The PDK used here is IHP SG13G2 with a modified .lib file: the timing, capacitance and power values were changed, while the .lef, .gds and wire RC files are unchanged. All results below are for the modified .lib, and differ from what the original PDK gives.

File: src/rtl/mem_access_wb.sv
// Memory-access / write-back pipeline stage: issues byte/half/word loads and stores over a
// req/ack port, stalls upstream while an access is outstanding, and registers the RF write.
module mem_access_wb (
    input  logic        CLK,
    input  logic        RST,
    input  logic        InValid,
    input  logic [1:0]  RegDstIn,
    input  logic        RegWrIn,
    input  logic [1:0]  DigitIn,
    input  logic        DataWrIn,
    input  logic        immresIn,
    input  logic [1:0]  cmpIn,
    input  logic [4:0]  RdIn,
    input  logic [31:0] AluIn,
    input  logic [31:0] ImmIn,
    input  logic [31:0] PC4In,
    input  logic [31:0] StoreIn,
    input  logic        MemAck,
    input  logic [31:0] MemRData,
    output logic        MemReq,
    output logic        MemWe,
    output logic [31:0] MemAddr,
    output logic [31:0] MemWData,
    output logic [3:0]  MemBe,
    output logic        Stall,
    output logic        WbValid,
    output logic        WbWe,
    output logic [4:0]  WbRd,
    output logic [31:0] WbData,
    output logic        Misalign
);
    // Handshake: MemReq rises with the request and stays high, with address/data/strobes
    // stable, until an edge samples MemAck=1; that edge retires the access.
    typedef enum logic {IDLE = 1'b0, WAIT = 1'b1} state_t;

    state_t      state_q;
    logic        mem_req_q, mem_we_q, wb_valid_q, wb_we_q, misalign_q;
    logic [31:0] mem_addr_q, mem_wdata_q, wb_data_q;
    logic [3:0]  mem_be_q;
    logic [4:0]  wb_rd_q, rd_q;
    logic [1:0]  digit_q, lane_q;
    logic        regwr_q, store_q;

    logic        is_store, is_load, is_access, misalign_d;
    logic [3:0]  mem_be_d;
    logic [31:0] mem_wdata_d, wb_data_d, load_data_d;
    logic [15:0] half_v;
    logic [7:0]  byte_v;

    always_comb begin
        is_store  = DataWrIn;
        is_load   = ~DataWrIn & ~immresIn & (RegDstIn == 2'b01);
        is_access = is_load | is_store;
        misalign_d = ((DigitIn == 2'b01) & AluIn[0]) |
                     ((DigitIn == 2'b00) & (AluIn[1:0] != 2'b00));

        mem_be_d    = 4'b0001 << AluIn[1:0];
        mem_wdata_d = {4{StoreIn[7:0]}};
        if (DigitIn == 2'b00) begin
            mem_be_d    = 4'b1111;
            mem_wdata_d = StoreIn;
        end else if (DigitIn == 2'b01) begin
            mem_be_d    = AluIn[1] ? 4'b1100 : 4'b0011;
            mem_wdata_d = {2{StoreIn[15:0]}};
        end

        if (immresIn) begin
            wb_data_d = ImmIn;
        end else begin
            case (RegDstIn)
                2'b00:   wb_data_d = AluIn;
                2'b10:   wb_data_d = PC4In;
                2'b11:   wb_data_d = {31'b0, cmpIn == 2'b01};
                default: wb_data_d = AluIn;
            endcase
        end

        // Lane selection uses the byte offset captured when the request was issued.
        half_v = lane_q[1] ? MemRData[31:16] : MemRData[15:0];
        byte_v = MemRData[{lane_q, 3'b000} +: 8];
        case (digit_q)
            2'b00:   load_data_d = MemRData;
            2'b01:   load_data_d = {{16{half_v[15]}}, half_v};
            2'b10:   load_data_d = {{24{byte_v[7]}}, byte_v};
            default: load_data_d = {24'b0, byte_v};
        endcase
    end

    always_ff @(negedge CLK) begin
        if (RST) begin
            state_q     <= IDLE;
            mem_req_q   <= 1'b0;
            mem_we_q    <= 1'b0;
            mem_addr_q  <= '0;
            mem_wdata_q <= '0;
            mem_be_q    <= '0;
            wb_valid_q  <= 1'b0;
            wb_we_q     <= 1'b0;
            wb_rd_q     <= '0;
            wb_data_q   <= '0;
            misalign_q  <= 1'b0;
            rd_q        <= '0;
            digit_q     <= '0;
            lane_q      <= '0;
            regwr_q     <= 1'b0;
            store_q     <= 1'b0;
        end else begin
            wb_valid_q <= 1'b0;
            wb_we_q    <= 1'b0;
            misalign_q <= 1'b0;
            case (state_q)
                IDLE: begin
                    if (InValid) begin
                        if (!is_access) begin
                            wb_valid_q <= 1'b1;
                            wb_we_q    <= RegWrIn;
                            wb_rd_q    <= RdIn;
                            wb_data_q  <= wb_data_d;
                        end else if (misalign_d) begin
                            wb_valid_q <= 1'b1;
                            misalign_q <= 1'b1;
                        end else begin
                            digit_q     <= DigitIn;
                            lane_q      <= AluIn[1:0];
                            rd_q        <= RdIn;
                            regwr_q     <= RegWrIn;
                            store_q     <= is_store;
                            mem_req_q   <= 1'b1;
                            mem_we_q    <= is_store;
                            mem_addr_q  <= {AluIn[31:2], 2'b00};
                            mem_be_q    <= mem_be_d;
                            mem_wdata_q <= mem_wdata_d;
                            state_q     <= WAIT;
                        end
                    end
                end
                WAIT: begin
                    if (MemAck) begin
                        mem_req_q  <= 1'b0;
                        mem_we_q   <= 1'b0;
                        mem_be_q   <= 4'b0000;
                        wb_valid_q <= 1'b1;
                        state_q    <= IDLE;
                        if (!store_q) begin
                            wb_we_q   <= regwr_q;
                            wb_rd_q   <= rd_q;
                            wb_data_q <= load_data_d;
                        end
                    end
                end
                default: state_q <= IDLE;
            endcase
        end
    end

    assign MemReq   = mem_req_q;
    assign MemWe    = mem_we_q;
    assign MemAddr  = mem_addr_q;
    assign MemWData = mem_wdata_q;
    assign MemBe    = mem_be_q;
    assign Stall    = (state_q == WAIT);
    assign WbValid  = wb_valid_q;
    assign WbWe     = wb_we_q;
    assign WbRd     = wb_rd_q;
    assign WbData   = wb_data_q;
    assign Misalign = misalign_q;
endmodule

File: config.mk
export PLATFORM = ihp-sg13g2
export DESIGN_NAME = mem_access_wb
export DESIGN_NICKNAME = d
export VERILOG_FILES = /design/src/rtl/mem_access_wb.sv
export SDC_FILE = /design/constraint.sdc
export NUM_CORES = 1
export LEC_CHECK = 0
export ABC_AREA = 1
export BUFFER_PORTS_ARGS = -buffer_cell sg13g2_buf_2
export CORE_UTILIZATION = 56
export DETAILED_ROUTE_END_ITERATION = 10
export LIB_FILES = /design/modified/sg13g2_stdcell_typ_1p20V_25C.lib
export PLACE_DENSITY = 0.95
export SYNTH_ARGS = -nofsm -noshare
export SYNTH_HDL_FRONTEND = slang
export SYNTH_SLANG_ARGS = --single-unit
File: constraint.sdc
create_clock -name CLK -period 4 [get_ports CLK]
set_clock_uncertainty 0.2 [all_clocks]
set_input_delay 0.4 -clock CLK [delete_from_list [all_inputs] [get_ports CLK]]
set_output_delay 0.4 -clock CLK [all_outputs]
set_load 0.01 [all_outputs]
File: ihp-sg13g2_excerpts/config.mk
# Excerpt of ihp-sg13g2/config.mk
# A value set with ?= is a default, which the design's own settings replace.
export DONT_USE_CELLS += \
sg13g2_lgcp_1 \
sg13g2_sighold \
sg13g2_slgcp_1 \
sg13g2_dfrbp_2
export MIN_ROUTING_LAYER    ?= Metal2
export MAX_ROUTING_LAYER    ?= Metal5
File: ihp-sg13g2_excerpts/tech.lef
# Excerpt of ihp-sg13g2/lef/sg13g2_tech.lef
LAYER Metal1
  TYPE ROUTING ;
  DIRECTION HORIZONTAL ;
  PITCH 0.42 ;
  WIDTH 0.16 ;
END Metal1
LAYER Metal2
  TYPE ROUTING ;
  DIRECTION VERTICAL ;
  PITCH 0.48 ;
  WIDTH 0.20 ;
END Metal2
LAYER Metal3
  TYPE ROUTING ;
  DIRECTION HORIZONTAL ;
  PITCH 0.42 ;
  WIDTH 0.20 ;
END Metal3
LAYER Metal4
  TYPE ROUTING ;
  DIRECTION VERTICAL ;
  PITCH 0.48 ;
  WIDTH 0.20 ;
END Metal4
LAYER Metal5
  TYPE ROUTING ;
  DIRECTION HORIZONTAL ;
  PITCH 0.42 ;
  WIDTH 0.20 ;
END Metal5
# Excerpt of ihp-sg13g2/lef/sg13g2_stdcell.lef
SITE CoreSite
  CLASS CORE ;
  SIZE 0.48 BY 3.78 ;
END CoreSite
File: ihp-sg13g2_excerpts/setRC.tcl
# Excerpt of ihp-sg13g2/setRC.tcl
# kohm/um and pF/um, for estimates until the routed wires are extracted.
set_layer_rc -layer Metal2 -resistance 2.53519E-03 -capacitance 1.69121E-04
set_layer_rc -layer Metal3 -resistance 1.54329E-03 -capacitance 1.82832E-04
set_layer_rc -layer Metal4 -resistance 6.31424E-04 -capacitance 1.66454E-04
set_layer_rc -layer Metal5 -resistance 6.84051E-04 -capacitance 8.57431E-05
set_wire_rc -signal -resistance 2.07259E-03 -capacitance 1.73072E-04
set_wire_rc -clock -resistance 2.48603E-03 -capacitance 1.44812E-04
File: ihp-sg13g2_excerpts/modified/cells.lib
/* modified .lib: these are not the original PDK's values */
/* Excerpt of the modified library that the flow read. It holds, for a selection of cell families,
   the type with the most total area after synthesis of the first run. The tables are samples, cut
   to their first index points. Other cells, attributes and tables are omitted. */
/* /design/modified/sg13g2_stdcell_typ_1p20V_25C.lib (modified) */
library (sg13g2_stdcell_typ_1p20V_25C) {
  delay_model : table_lookup;
  capacitive_load_unit (1,pf);
  leakage_power_unit : "1pW";
  time_unit : "1ns";
  voltage_unit : "1V";
  nom_voltage : 1.2;
  power_lut_template (POWER_7x7ds1) {
    variable_1 : input_transition_time;
    variable_2 : total_output_net_capacitance;
  }
  lu_table_template (TIMING_DELAY_7x7ds1) {
    variable_1 : input_net_transition;
    variable_2 : total_output_net_capacitance;
  }
  power_lut_template (passive_POWER_7x1ds1) {
    variable_1 : input_transition_time;
  }
  cell (sg13g2_a21oi_1) {
    area : 9.072;
    cell_leakage_power : 203.769;
    pin (Y) {
      direction : "output";
      function : "!((A1*A2)+B1)";
      timing () {
        related_pin : "A1";
        timing_sense : negative_unate;
        timing_type : combinational;
        cell_rise (TIMING_DELAY_7x7ds1) {
          index_1 ("0.0186, 0.0966, 0.174");
          index_2 ("0.001, 0.0234, 0.039");
          values ( \
            "0.0511321, 0.194786, 0.292922", \
            "0.0791861, 0.230167, 0.328765", \
            "0.0945429, 0.259913, 0.359765" \
          );
        }
      }
      internal_power () {
        related_pin : "B1";
        rise_power (POWER_7x7ds1) {
          index_1 ("0.0186, 0.0966, 0.174");
          index_2 ("0.001, 0.0234");
          values ( \
            "0.00180792, 0.00216864", \
            "0.00176, 0.00196801", \
            "0.00188415, 0.00190629" \
          );
        }
      }
    }
    pin (A1) {
      direction : "input";
      capacitance : 0.00430991;
    }
    pin (A2) {
      direction : "input";
      capacitance : 0.00436077;
    }
    pin (B1) {
      direction : "input";
      capacitance : 0.00411595;
    }
  }
  cell (sg13g2_buf_4) {
    area : 14.5152;
    cell_leakage_power : 691.576;
    pin (X) {
      direction : "output";
      function : "A";
      timing () {
        related_pin : "A";
        timing_sense : positive_unate;
        timing_type : combinational;
        cell_rise (TIMING_DELAY_7x7ds1) {
          index_1 ("0.0186, 0.0966");
          index_2 ("0.001, 0.0936, 0.156");
          values ( \
            "0.07228, 0.149401, 0.194304", \
            "0.114813, 0.193141, 0.23781" \
          );
        }
      }
    }
    pin (A) {
      direction : "input";
      capacitance : 0.00392428;
    }
  }
  cell (sg13g2_dfrbpq_1) {
    area : 48.9888;
    cell_leakage_power : 1255.87;
    pin (Q) {
      direction : "output";
      function : "IQ";
      timing () {
        related_pin : "CLK";
        timing_sense : non_unate;
        timing_type : rising_edge;
        cell_rise (TIMING_DELAY_7x7ds1) {
          index_1 ("0.0186, 0.0966, 0.174");
          index_2 ("0.001, 0.0234, 0.039");
          values ( \
            "0.161001, 0.228203, 0.272818", \
            "0.199699, 0.267493, 0.312228", \
            "0.226139, 0.293807, 0.338531" \
          );
        }
      }
    }
    pin (CLK) {
      direction : "input";
      capacitance : 0.00279738;
      internal_power () {
        rise_power (passive_POWER_7x1ds1) {
          index_1 ("0.0186, 0.0966, 0.174");
          values ( \
            "0.00839557, 0.00810198, 0.00812204" \
          );
        }
      }
    }
    pin (D) {
      direction : "input";
      capacitance : 0.00143382;
    }
    pin (RESET_B) {
      direction : "input";
      capacitance : 0.00513753;
    }
    ff (IQ,IQN) {
      clear : "RESET_B'";
      clocked_on : "CLK";
      next_state : "D";
    }
  }
  cell (sg13g2_inv_1) {
    area : 5.4432;
    cell_leakage_power : 78.124;
    pin (Y) {
      direction : "output";
      function : "!(A)";
      timing () {
        related_pin : "A";
        timing_sense : negative_unate;
        timing_type : combinational;
        cell_rise (TIMING_DELAY_7x7ds1) {
          index_1 ("0.0186, 0.0966, 0.174");
          index_2 ("0.001, 0.0234, 0.039");
          values ( \
            "0.0215929, 0.0891417, 0.134544", \
            "0.0418251, 0.133748, 0.180959", \
            "0.0519323, 0.169082, 0.221799" \
          );
        }
      }
    }
    pin (A) {
      direction : "input";
      capacitance : 0.00338359;
    }
  }
  cell (sg13g2_nand2_1) {
    area : 7.2576;
    cell_leakage_power : 105.619;
    pin (Y) {
      direction : "output";
      function : "!(A*B)";
      timing () {
        related_pin : "A";
        timing_sense : negative_unate;
        timing_type : combinational;
        cell_rise (TIMING_DELAY_7x7ds1) {
          index_1 ("0.0186, 0.0966, 0.174");
          index_2 ("0.001, 0.0234, 0.039");
          values ( \
            "0.025217, 0.0964149, 0.144407", \
            "0.0485132, 0.143759, 0.193463", \
            "0.060139, 0.181272, 0.236912" \
          );
        }
      }
    }
    pin (A) {
      direction : "input";
      capacitance : 0.0032611;
    }
    pin (B) {
      direction : "input";
      capacitance : 0.00336528;
    }
  }
  cell (sg13g2_nor2_1) {
    area : 7.2576;
    cell_leakage_power : 208.138;
    pin (Y) {
      direction : "output";
      function : "!(A+B)";
      timing () {
        related_pin : "A";
        timing_sense : negative_unate;
        timing_type : combinational;
        cell_rise (TIMING_DELAY_7x7ds1) {
          index_1 ("0.0186, 0.0966, 0.174");
          index_2 ("0.001, 0.0234, 0.039");
          values ( \
            "0.0448843, 0.185021, 0.281085", \
            "0.0702033, 0.218323, 0.314709", \
            "0.0839608, 0.24738, 0.344996" \
          );
        }
      }
    }
    pin (A) {
      direction : "input";
      capacitance : 0.00328393;
    }
    pin (B) {
      direction : "input";
      capacitance : 0.00315258;
    }
  }
  cell (sg13g2_o21ai_1) {
    area : 9.072;
    cell_leakage_power : 167.165;
    pin (Y) {
      direction : "output";
      function : "!((A1+A2)*B1)";
      timing () {
        related_pin : "A1";
        timing_sense : negative_unate;
        timing_type : combinational;
        cell_rise (TIMING_DELAY_7x7ds1) {
          index_1 ("0.0186, 0.0966");
          index_2 ("0.001, 0.0234");
          values ( \
            "0.0715204, 0.239281", \
            "0.102023, 0.273954" \
          );
        }
      }
      internal_power () {
        related_pin : "B1";
        rise_power (POWER_7x7ds1) {
          index_1 ("0.0186, 0.0966");
          index_2 ("0.001, 0.0234");
          values ( \
            "0.00176066, 0.00229458", \
            "0.00160122, 0.0020492" \
          );
        }
      }
    }
    pin (A1) {
      direction : "input";
      capacitance : 0.00455159;
    }
    pin (A2) {
      direction : "input";
      capacitance : 0.00450981;
    }
    pin (B1) {
      direction : "input";
      capacitance : 0.004333;
    }
  }
  cell (sg13g2_tiehi) {
    area : 7.2576;
    cell_leakage_power : 67.9373;
    pin (L_HI) {
      direction : "output";
      function : "1";
    }
  }
}
The following results are with the modified .lib, not the original.
# --- The excerpt's cells in the synthesized netlist of the first run ---
synth_cell_usage:
  columns: ["lib_cell", "count", "total_area_um2"]
  rows:
  - ["dfrbpq_1", 120, 5878.7]
  - ["a21oi_1", 182, 1651.1]
  - ["o21ai_1", 135, 1224.7]
  - ["nand2_1", 100, 725.8]
  - ["nor2_1", 92, 667.7]
  - ["inv_1", 100, 544.3]
  - ["buf_4", 18, 261.3]
  - ["tiehi", 1, 7.3]
  - ["other types (20)", 232, 2642.8]
  - ["total", 980, 13603.6]

The following results are with the modified .lib, not the original.
==> impl_metrics.toml, run 1 <==
[outcome]
status = "finished with violations"
violations = "fanout limit"

[synthesis]
syn_area_per_cell_sq_um = 13.88
synth.area.top_cells = "dfrbpq_1 43%, a21oi_1 12%, o21ai_1 9.0%"
synthDistinctLibCells = 28
synth.ff_latch_count = 120
post_synth_instance_area_sq_um = 13600
number_of_standard_cells_after_synthesis = 980
netlist.top_cell.by_area = "dfrbpq_1"
yosysSeqAreaShare = 0.4321
synth_top_area_frac = 0.4321
yosys_warnings = 1

[grt]
maximum_number_of_pins_on_one_net_before_global_route_repair = 17
number_of_antenna_violations_at_the_first_check_in_global_routing = 0
grt_pass1_wl_mm = 68.00
grt-ovfl-total = 0
grtUsageTotal = 0.1680
grt_pass1_vias = 8905

[finish]
layout-drive-gt1-share = 0.2791
layout.cells.most_common_list = "303 x buf_2, 227 x inv_1, 182 x a21oi_1"
area_used_by_multi_input_combinational_logic_sq_um = 6167
register_area_sq_um = 5879
filler_cell_count = 847
layout.nets = 1770
ant_diodes = 0
layout_commonest_cell = "buf_2"
fin_util = 0.8217
area_delta_synth_final_pct = 42.02
fin_area_sq_um = 19320

[placement]
place.gp.congestion = 0.6209
numPortBuffers = 286
dpl_cell_area_sq_um = 17130
dp_hpwl_mm = 32.47

[sta]
final_count_of_pins_violating_max_slew = 0
tightestPinTransition_ps = 397.7
slew_headroom = 0.8414
rsz0062_at_grt = "false"
pins_over_their_fanout_limit = 1
hold_ws_ps = 110.9
timing.final.hold_violations = 0
totalNegativeSetupSlack_ps = 0
final_setup_vio_count = 0

[routing]
drtAntennaViolNets = 0
detailroute.via_count = 9705
vias_per_cell = 6.073
initialDrtViolationCount = 1106
drc = 0
wl_per_cell_microns = 29.29
drt_first_pass_iters = 5
finalWirelength_mm = 46.80

[die]
die-area_sq_um = 36430
tap_cells = 0
start_util = 0.5785
width_of_the_die_microns = 190.9
fp-row-count = 40
die_h_microns = 190.9
num_io_pins = 289
core_sq_um = 23510

[clock_tree]
clock_sinks = 120
clock_latency_ps = 410
cts_htree_levels = 5
ctsRootBufferMaster = "buf_8"
cts.repair_timing.setup_buffer_count = 0
tritoncts.num_buffers = 49
cts.hold.buffers_added = 0
clkSlewWorstSetupHoldPaths_ps = 50
number_of_gates_given_a_new_drive_strength_after_cts = 0
max-clock-path-buffers = 3
tritoncts = "built"

[pwr]
power_density_nw_per_um2 = 208.5
static-leakage-power_nw = 744.6
vdd.ir_drop.worst_mv = 5.939

[worst_setup_path]
cp.required_ps = 2060
critical_path_class = "primary input to register"
timing.critical_path.from_type = "primary input"
cp_data_arrival_time_ps = 1830
critPathCaptureType = "register"
worstPathMaxFanout = 8

[job]
max_cap_violations = 0

[min_path]
min_path_type = "register to register"
## synthesized netlist by cell type
| library cell | n |
|---|---|
| nor4_1 | 1 |
| buf_1 | 25 |
| nor2b_2 | 45 |
| inv_2 | 3 |
| nand2_1 | 100 |
| a21oi_1 | 182 |
| nor2_1 | 92 |
| buf_8 | 9 |
| inv_4 | 3 |
| nor3_1 | 9 |
| a21o_1 | 7 |
| tiehi | 1 |
| nor2b_1 | 36 |
| tielo | 1 |
| o21ai_1 | 135 |
| nand2b_1 | 8 |
| a22oi_1 | 21 |
| nor3_2 | 22 |
| buf_4 | 18 |
| nor2_2 | 5 |
| buf_2 | 25 |
| inv_1 | 100 |
| a221oi_1 | 1 |
| buf_16 | 1 |
| nand2_2 | 4 |
| dfrbpq_1 | 120 |
| nand3_1 | 5 |
| inv_8 | 1 |
## final cells by class
class,count,area share
multi-input cells,673,0.3192
flip-flops and latches,120,0.3043
repair buffers,400,0.1852
clock buffers,49,0.07785
tie cells,122,0.04583
clock inverters,128,0.03606
inverters,106,0.03165
## final timing paths
path / start / to / slack, ps / depth (start not counted)
worst min register to register: MemAddr[15]$_SDFFE_NP0P_ / MemAddr[15]$_SDFFE_NP0P_ / 110 / 2
worst max-delay path: RegDstIn[0] / MemWData[10]$_SDFFE_NP0P_ / 240 / 11
worst min-delay path: MemAddr[15]$_SDFFE_NP0P_ / MemAddr[15]$_SDFFE_NP0P_ / 110 / 2
worst max register to register: Stall$_SDFF_NP0_ / WbData[21]$_SDFFE_NP0P_ / 1880 / 9
## critical path, cell delays in order
cell	delay, ps
buf_2	70
inv_1	50
nor3_2	130
nor2_2	110
nor2_1	90
nand2_1	220
buf_1	220
buf_1	170
nor2_1	120
a21oi_1	70
nor2_1	150
## metrics by stage
| step | power (mW) | std cells | worst slack [ps] |
|---|---|---|---|
| after floorplan | 1.774 | 1100 | 424.5 |
| after global placement | 1.974 | 1422 | 67.99 |
| after detailed placement | 1.991 | 1422 | -36.94 |
| after CTS | 3.992 | 1598 | 245.2 |
| after global routing | 4.189 | 1598 | 167.4 |
| final | 4.029 | 1598 | 238.7 |
## per-layer routing
layer | vias up | GRT usage | routed length [microns]
Metal5 | - | 0.002610 | 333
Metal4 | 29 | 0.03446 | 6197
Metal3 | 820 | 0.2237 | 18410
Metal2 | 4435 | 0.4388 | 21860
Metal1 | 4421 | - | -
## cells by family (layout without fill, tap and decap cells)
kind of cell | Yosys count | after routing | synth area share
other | 2 | 122 | 0.001067
DFF | 120 | 120 | 0.4321
and+or+nand+nor | 327 | 327 | 0.2175
buffers and inverters | 185 | 683 | 0.1135
AOI/OAI and AO/OA | 346 | 346 | 0.2358
## sequential cells by signal, indices dropped and copies added, names as in the netlist
| signal | cells |
|---|---|
| lane_q | 2 |
| MemAddr | 30 |
| digit_q | 2 |
| WbData | 32 |
| Misalign | 1 |
| MemReq | 1 |
| MemWData | 32 |
| MemWe | 1 |
| rd_q | 5 |
| regwr_q | 1 |
| WbValid | 1 |
| Stall | 1 |
| WbRd | 5 |
| WbWe | 1 |
| MemBe | 4 |
| store_q | 1 |
## where the power goes
group	switching [mW]	internal [mW]
registers	0.0412	1.32
clock network	0.772	1.37
logic	0.340	0.194
total	1.15	2.87
Power figures use the tool's default switching activity.
==> inputs of run 2 (changes only) <==
ABC_AREA = 0   (was 1)
CORE_UTILIZATION = 46   (was 56)
PLACE_DENSITY = 0.87   (was 0.95)
clock period = 3.4 ns   (was 4 ns; I/O delays follow)
The following results are with the modified .lib, not the original.
==> run 2 against run 1 <==
Compared with the run above:
- count of clock-buffer cells in the layout is the same
- global-route usage is 3.6 points lower
- highest routed layer unchanged
- sequential power grew 15%
- non-clock buffer count increased by 12
- the flow still finishes with violations (fanout limit)
- area after synthesis decreased by 7.1%
- largest cell class is now registers
- cell area fell by 2.6%
- worst setup slack gained 52 ps
- sequential share of layout area increased by 0.80 points
- synthesized cell count fell by 19%
- routed wire length down 15%
- power grew 12%
- register-to-register slack got worse by 500 ps
==> impl_metrics.toml, run 2 <==
[sta]
hold_ws_ps = 119.1
totalNegativeSetupSlack_ps = 0
tightestPinTransition_ps = 359.8
rsz0062_at_grt = "false"
pins_over_their_fanout_limit = 1
slew_headroom = 0.8565
final_critical_path_setup_slack_ps = 291.0
final_setup_vio_count = 0
final_count_of_pins_violating_max_slew = 0
timing.final.hold_violations = 0

[clock_tree]
ctsRootBufferMaster = "buf_8"
number_of_gates_given_a_new_drive_strength_after_cts = 0
cts_htree_levels = 5
tritoncts.num_buffers = 49
max-clock-path-buffers = 3
clock_latency_ps = 420
tritoncts = "built"
clkSlewWorstSetupHoldPaths_ps = 30
clock_sinks = 120
cts.hold.buffers_added = 0
cts.repair_timing.setup_buffer_count = 0

[outcome]
status = "finished with violations"
violations = "fanout limit"

[worst_setup_path]
critPathCaptureType = "register"
timing.critical_path.from_type = "primary input"
rr_startpoint = "lane_q[1]$_SDFFE_NP0P_"
cp_data_arrival_time_ps = 1470
worstPathMaxFanout = 8
rr_worst_depth = 6
critical_path_class = "primary input to register"
cp.required_ps = 1760
ff_to_ff_setup_slack_ps = 1380
regToRegEndpoint = "WbData[1]$_SDFFE_NP0P_"

[routing]
drt_first_pass_iters = 5
initialDrtViolationCount = 729
drtAntennaViolNets = 0
finalWirelength_mm = 39.93
drc = 0
wl_per_cell_microns = 27.98
vias_per_cell = 5.587
detailroute.via_count = 7973

[placement]
dp_hpwl_mm = 32.07
numPortBuffers = 286
dpl_cell_area_sq_um = 16630
place.detailed.instances = 1251
place.gp.congestion = 0.6187
place_ws_ps = -89.54

[min_path]
worstHoldStart = "WbData[11]$_SDFFE_NP0P_"
worst_hold_path.endpoint = "WbData[11]$_SDFFE_NP0P_"
holdPathStages = 2
min_path_type = "register to register"

[die]
tap_cells = 0
width_of_the_die_microns = 200.7
die-area_sq_um = 40290
die_h_microns = 200.7
num_io_pins = 289
start_util = 0.4707
core_sq_um = 26840
fp-row-count = 43

[pwr]
power_density_nw_per_um2 = 240.7
power.internal_mw = 3.366
p_seq_frac = 0.345
static-leakage-power_nw = 970.0
power.clock.fraction = 0.538
netSwitchingPower_mw = 1.165
vdd.ir_drop.worst_mv = 2.800
power_switching_share = 0.2570
power.combinational.fraction = 0.116
power_mw = 4.532

[finish]
fin_area_sq_um = 18830
ant_diodes = 0
layout_commonest_cell = "buf_2"
layout.nets = 1599
area_used_by_multi_input_combinational_logic_sq_um = 5839
register_area_sq_um = 5879
fin_util = 0.7015
filler_cell_count = 1319
layout-drive-gt1-share = 0.2740
layout.cells.most_common_list = "302 x buf_2, 168 x nand2_1, 142 x inv_1"
layout_cells_excl_fill = 1427
area_delta_synth_final_pct = 49.02

[grt]
grt_pass1_wl_mm = 58.59
number_of_antenna_violations_at_the_first_check_in_global_routing = 0
grt-ovfl-total = 0
grtUsageTotal = 0.1321
maximum_number_of_pins_on_one_net_before_global_route_repair = 17
grt_pass1_vias = 7965

[synthesis]
yosys_warnings = 1
post-synth-top-count-cell = "nand2_1"
yosysSeqAreaShare = 0.4654
number_of_standard_cells_after_synthesis = 792
netlist.top_cell.by_area = "dfrbpq_1"
synth.area.top_cells = "dfrbpq_1 47%, nand2_1 9.7%, a21oi_1 6.5%"
synth.ff_latch_count = 120
synth_top_flop_cell = "dfrbpq_1"
synthDistinctLibCells = 35
synth_top_area_frac = 0.4654
post_synth_instance_area_sq_um = 12630
syn_area_per_cell_sq_um = 15.95
top_cell_types_by_occurrence_after_synthesis = "168 x nand2_1, 120 x dfrbpq_1, 91 x a21oi_1"

[job]
max_cap_violations = 0
[run 2: how the worst max path moves through the flow]
stage	to	slack, ps	from	cells after the start
final	MemWData[14]$_SDFFE_NP0P_	290	RegDstIn[0]	9
after global routing	MemWData[23]$_SDFFE_NP0P_	210	RegDstIn[0]	9
after CTS	MemWData[23]$_SDFFE_NP0P_	330	RegDstIn[0]	9
after detailed placement	MemWData[14]$_SDFFE_NP0P_	-90	RegDstIn[0]	9
after global placement	MemWData[23]$_SDFFE_NP0P_	-50	RegDstIn[0]	9
after floorplan	WbData[15]$_SDFFE_NP0P_	150	immresIn	9
[run 2: cells by family (layout without fill, tap and decap cells)]
logic type,Yosys count,after routing,synth area share
simple gates,315,315,0.2002
compound gates,223,223,0.1888
flops,120,120,0.4654
buf+inv,89,604,0.07139
mux,43,43,0.07311
other cells,2,122,0.001149
[run 2: power by group through the flow]
| stage | registers, mW | clock network (mW) | logic [mW] |
|---|---|---|---|
| 4_1_cts | 1.57 | 2.44 | 0.520 |
| 5_1_grt | 1.57 | 2.59 | 0.571 |
| 3_5_place_dp | 1.58 | 0.153 | 0.515 |
| 6_report | 1.57 | 2.44 | 0.527 |
| 2_1_floorplan | 1.58 | 0.153 | 0.243 |
| 3_3_place_gp | 1.57 | 0.153 | 0.503 |
[run 2: critical path, stage by stage]
cell     delay [ps]
buf_2            70
nor2b_2         170
a21oi_2         130
nor3_1          210
buf_4           210
buf_8           100
buf_1            80
nor2_1           40
nor3_1          110
[run 2: cell type report]
cell class              count  share of cell area
inverters                  15            0.004626
flip-flops and latches    120              0.3123
tie cells                 122             0.04703
repair buffers            412              0.2090
multi-input cells         581              0.3101
clock buffers              49             0.07990
clock inverters           128             0.03701
[run 2: per-layer routing]
metal,wire [microns],vias to the layer above,GRT usage
Metal1,-,4013,-
Metal2,19940,3577,0.3310
Metal3,17060,377,0.1987
Metal4,2892,6,0.01398
Metal5,31,-,0
==> inputs of run 3 (changes only) <==
CORE_UTILIZATION = 45   (was 46)
PLACE_DENSITY = 0.86   (was 0.87)
SETUP_SLACK_MARGIN = 0.3   (was not set)
The following results are with the modified .lib, not the original.
==> run 3 against run 2 <==
Compared with the run above:
- the flow still finishes with violations (fanout limit)
- cell count rose by 0.63%
- non-clock buffer count rose by 9
- cell area rose by 0.48%
- die area rose by 1.8%
- register-to-register slack got worse by 20 ps
- critical path depth did not move
- via count rose by 0.59%
- largest cell class unchanged
- largest power group unchanged
- highest routed layer unchanged
==> impl_metrics.toml, run 3 (synthesis results as in run 2) <==
[grt]
grt-ovfl-total = 0
grt_pass1_vias = 7833
number_of_antenna_violations_at_the_first_check_in_global_routing = 0
maximum_number_of_pins_on_one_net_before_global_route_repair = 17
grt_pass1_wl_mm = 59.06
grtUsageTotal = 0.1288

[pwr]
p_seq_frac = 0.344
static-leakage-power_nw = 982.0
power.internal_mw = 3.370
power.combinational.fraction = 0.117
power_density_nw_per_um2 = 240.4
power.clock.fraction = 0.539
power_mw = 4.548
vdd.ir_drop.worst_mv = 4.956
power_switching_share = 0.2589
netSwitchingPower_mw = 1.178

[job]
max_cap_violations = 0

[routing]
drc = 0
detailroute.via_count = 8020
drt_first_pass_iters = 5
wl_per_cell_microns = 28.10
initialDrtViolationCount = 603
drtAntennaViolNets = 0
vias_per_cell = 5.585
finalWirelength_mm = 40.36

[worst_setup_path]
critPathCaptureType = "register"
rr_worst_depth = 7
cpMaxStageDelayCell = "o21ai_1"
worstPathCellList = "buf_2 > nor2b_2 > a21oi_2 > o21ai_1 > buf_2 > buf_8 > buf_8 > a221oi_1 > nor3_1"
ff_to_ff_setup_slack_ps = 1360
cp.required_ps = 1760
worstPathMaxFanout = 7
rr_startpoint = "lane_q[1]$_SDFFE_NP0P_"
cp_data_arrival_time_ps = 1430
cpPeakStageDelay_ps = 180
critical_path_class = "primary input to register"
regToRegEndpoint = "WbData[1]$_SDFFE_NP0P_"
timing.critical_path.from_type = "primary input"

[min_path]
worstHoldStart = "WbData[5]$_SDFFE_NP0P_"
holdPathStages = 2
min_path_type = "register to register"
worst_hold_path.endpoint = "WbData[5]$_SDFFE_NP0P_"

[sta]
tightestPinTransition_ps = 351.5
pins_over_their_fanout_limit = 1
final_setup_vio_count = 0
timing.final.hold_violations = 0
rsz0062_at_grt = "true"
hold_ws_ps = 115.7
slew_headroom = 0.8598
final_count_of_pins_violating_max_slew = 0

[finish]
filler_cell_count = 1357
layout_cells_excl_fill = 1436
fin_util = 0.6967
layout_commonest_cell = "buf_2"
layout.cells.most_common_list = "311 x buf_2, 167 x nand2_1, 142 x inv_1"
layout.nets = 1608
area_used_by_multi_input_combinational_logic_sq_um = 5850
register_area_sq_um = 5879
ant_diodes = 0
area_delta_synth_final_pct = 49.73
layout-drive-gt1-share = 0.2792

[die]
num_io_pins = 289
die-area_sq_um = 41030
width_of_the_die_microns = 202.6
start_util = 0.4653
tap_cells = 0
die_h_microns = 202.6
core_sq_um = 27150
fp-row-count = 43

[clock_tree]
clock_latency_ps = 410
ctsRootBufferMaster = "buf_8"
clock_sinks = 120
max-clock-path-buffers = 3
tritoncts.num_buffers = 49
tritoncts = "built"
cts.hold.buffers_added = 0
clkSlewWorstSetupHoldPaths_ps = 30
cts_htree_levels = 5

[placement]
numPortBuffers = 286
dp_hpwl_mm = 32.00
place.gp.congestion = 0.6227
place.detailed.instances = 1257

[outcome]
violations = "fanout limit"
status = "finished with violations"
==> run 3: cell types whose count changed in the layout (fill, tap and decap cells not counted) <==
cell     previous run  this run
buf_2             302       311
buf_4               9         5
buf_8              51        55
buf_1              82        83
buf_16             17        16
nand2_1           168       167
nand2_2             2         3
nor3_1             34        33
nor3_2              0         1
==> run 3: worst max-delay path: cells and delay by family <==
kind / cells / cell delay, ps
buf+inv: 4 / 420
simple gates: 2 / 300
compound gates: 3 / 370
==> run 3: layer usage <==
metal / vias to the layer above / wire [microns] / global-route usage
Metal5: - / 83 / 0
Metal1: 4039 / - / -
Metal2: 3610 / 20390 / 0.3273
Metal4: 4 / 2303 / 0.005502
Metal3: 367 / 17580 / 0.1974
==> run 3: how the worst max path moves through the flow <==
stage	endpoint	slack, ps	cells after the start	start
final	WbData[2]$_SDFFE_NP0P_	330	9	RegDstIn[0]
after global placement	digit_q[1]$_SDFFE_NP0P_	-40	8	RegDstIn[0]
after detailed placement	store_q$_SDFFE_NP0P_	-90	8	RegDstIn[0]
after CTS	store_q$_SDFFE_NP0P_	320	8	RegDstIn[0]
after floorplan	MemBe[2]$_SDFFE_NP0P_	170	6	RegDstIn[0]
after global routing	MemAddr[27]$_SDFFE_NP0P_	270	9	RegDstIn[0]
==> run 3: repair_timing <==
action | CTS | global route
gates resized for setup | 0 | 3
setup endpoints to repair | 0 | 40
setup buffers | 0 | 3
==> run 3: power groups by stage <==
stage               Combinational, mW  Sequential (mW)  Clock (mW)
floorplan                       0.254             1.58       0.153
global placement                0.508             1.57       0.153
detailed placement              0.519             1.58       0.153
CTS                             0.524             1.57        2.44
global route                    0.576             1.57        2.60
finish                          0.533             1.57        2.45
==> run 3: stage by stage <==
stage	setup TNS (ps)	worst slack, ps	cell area (sq um)
2_1_floorplan	0	171.9	13650
5_1_grt	0	270.0	18920
6_report	0	333.3	18920
3_5_place_dp	-2087	-87.96	16690
3_3_place_gp	-157.6	-39.66	16690
4_1_cts	0	324.7	18880
==> run 3: cell type report <==
cell class,instances,area share
clock buffer,49,0.07951
clock inverter,128,0.03683
inverter,15,0.004604
multi-input combinational,581,0.3092
sequential,120,0.3108
tie,122,0.04681
timing repair buffer,421,0.2123
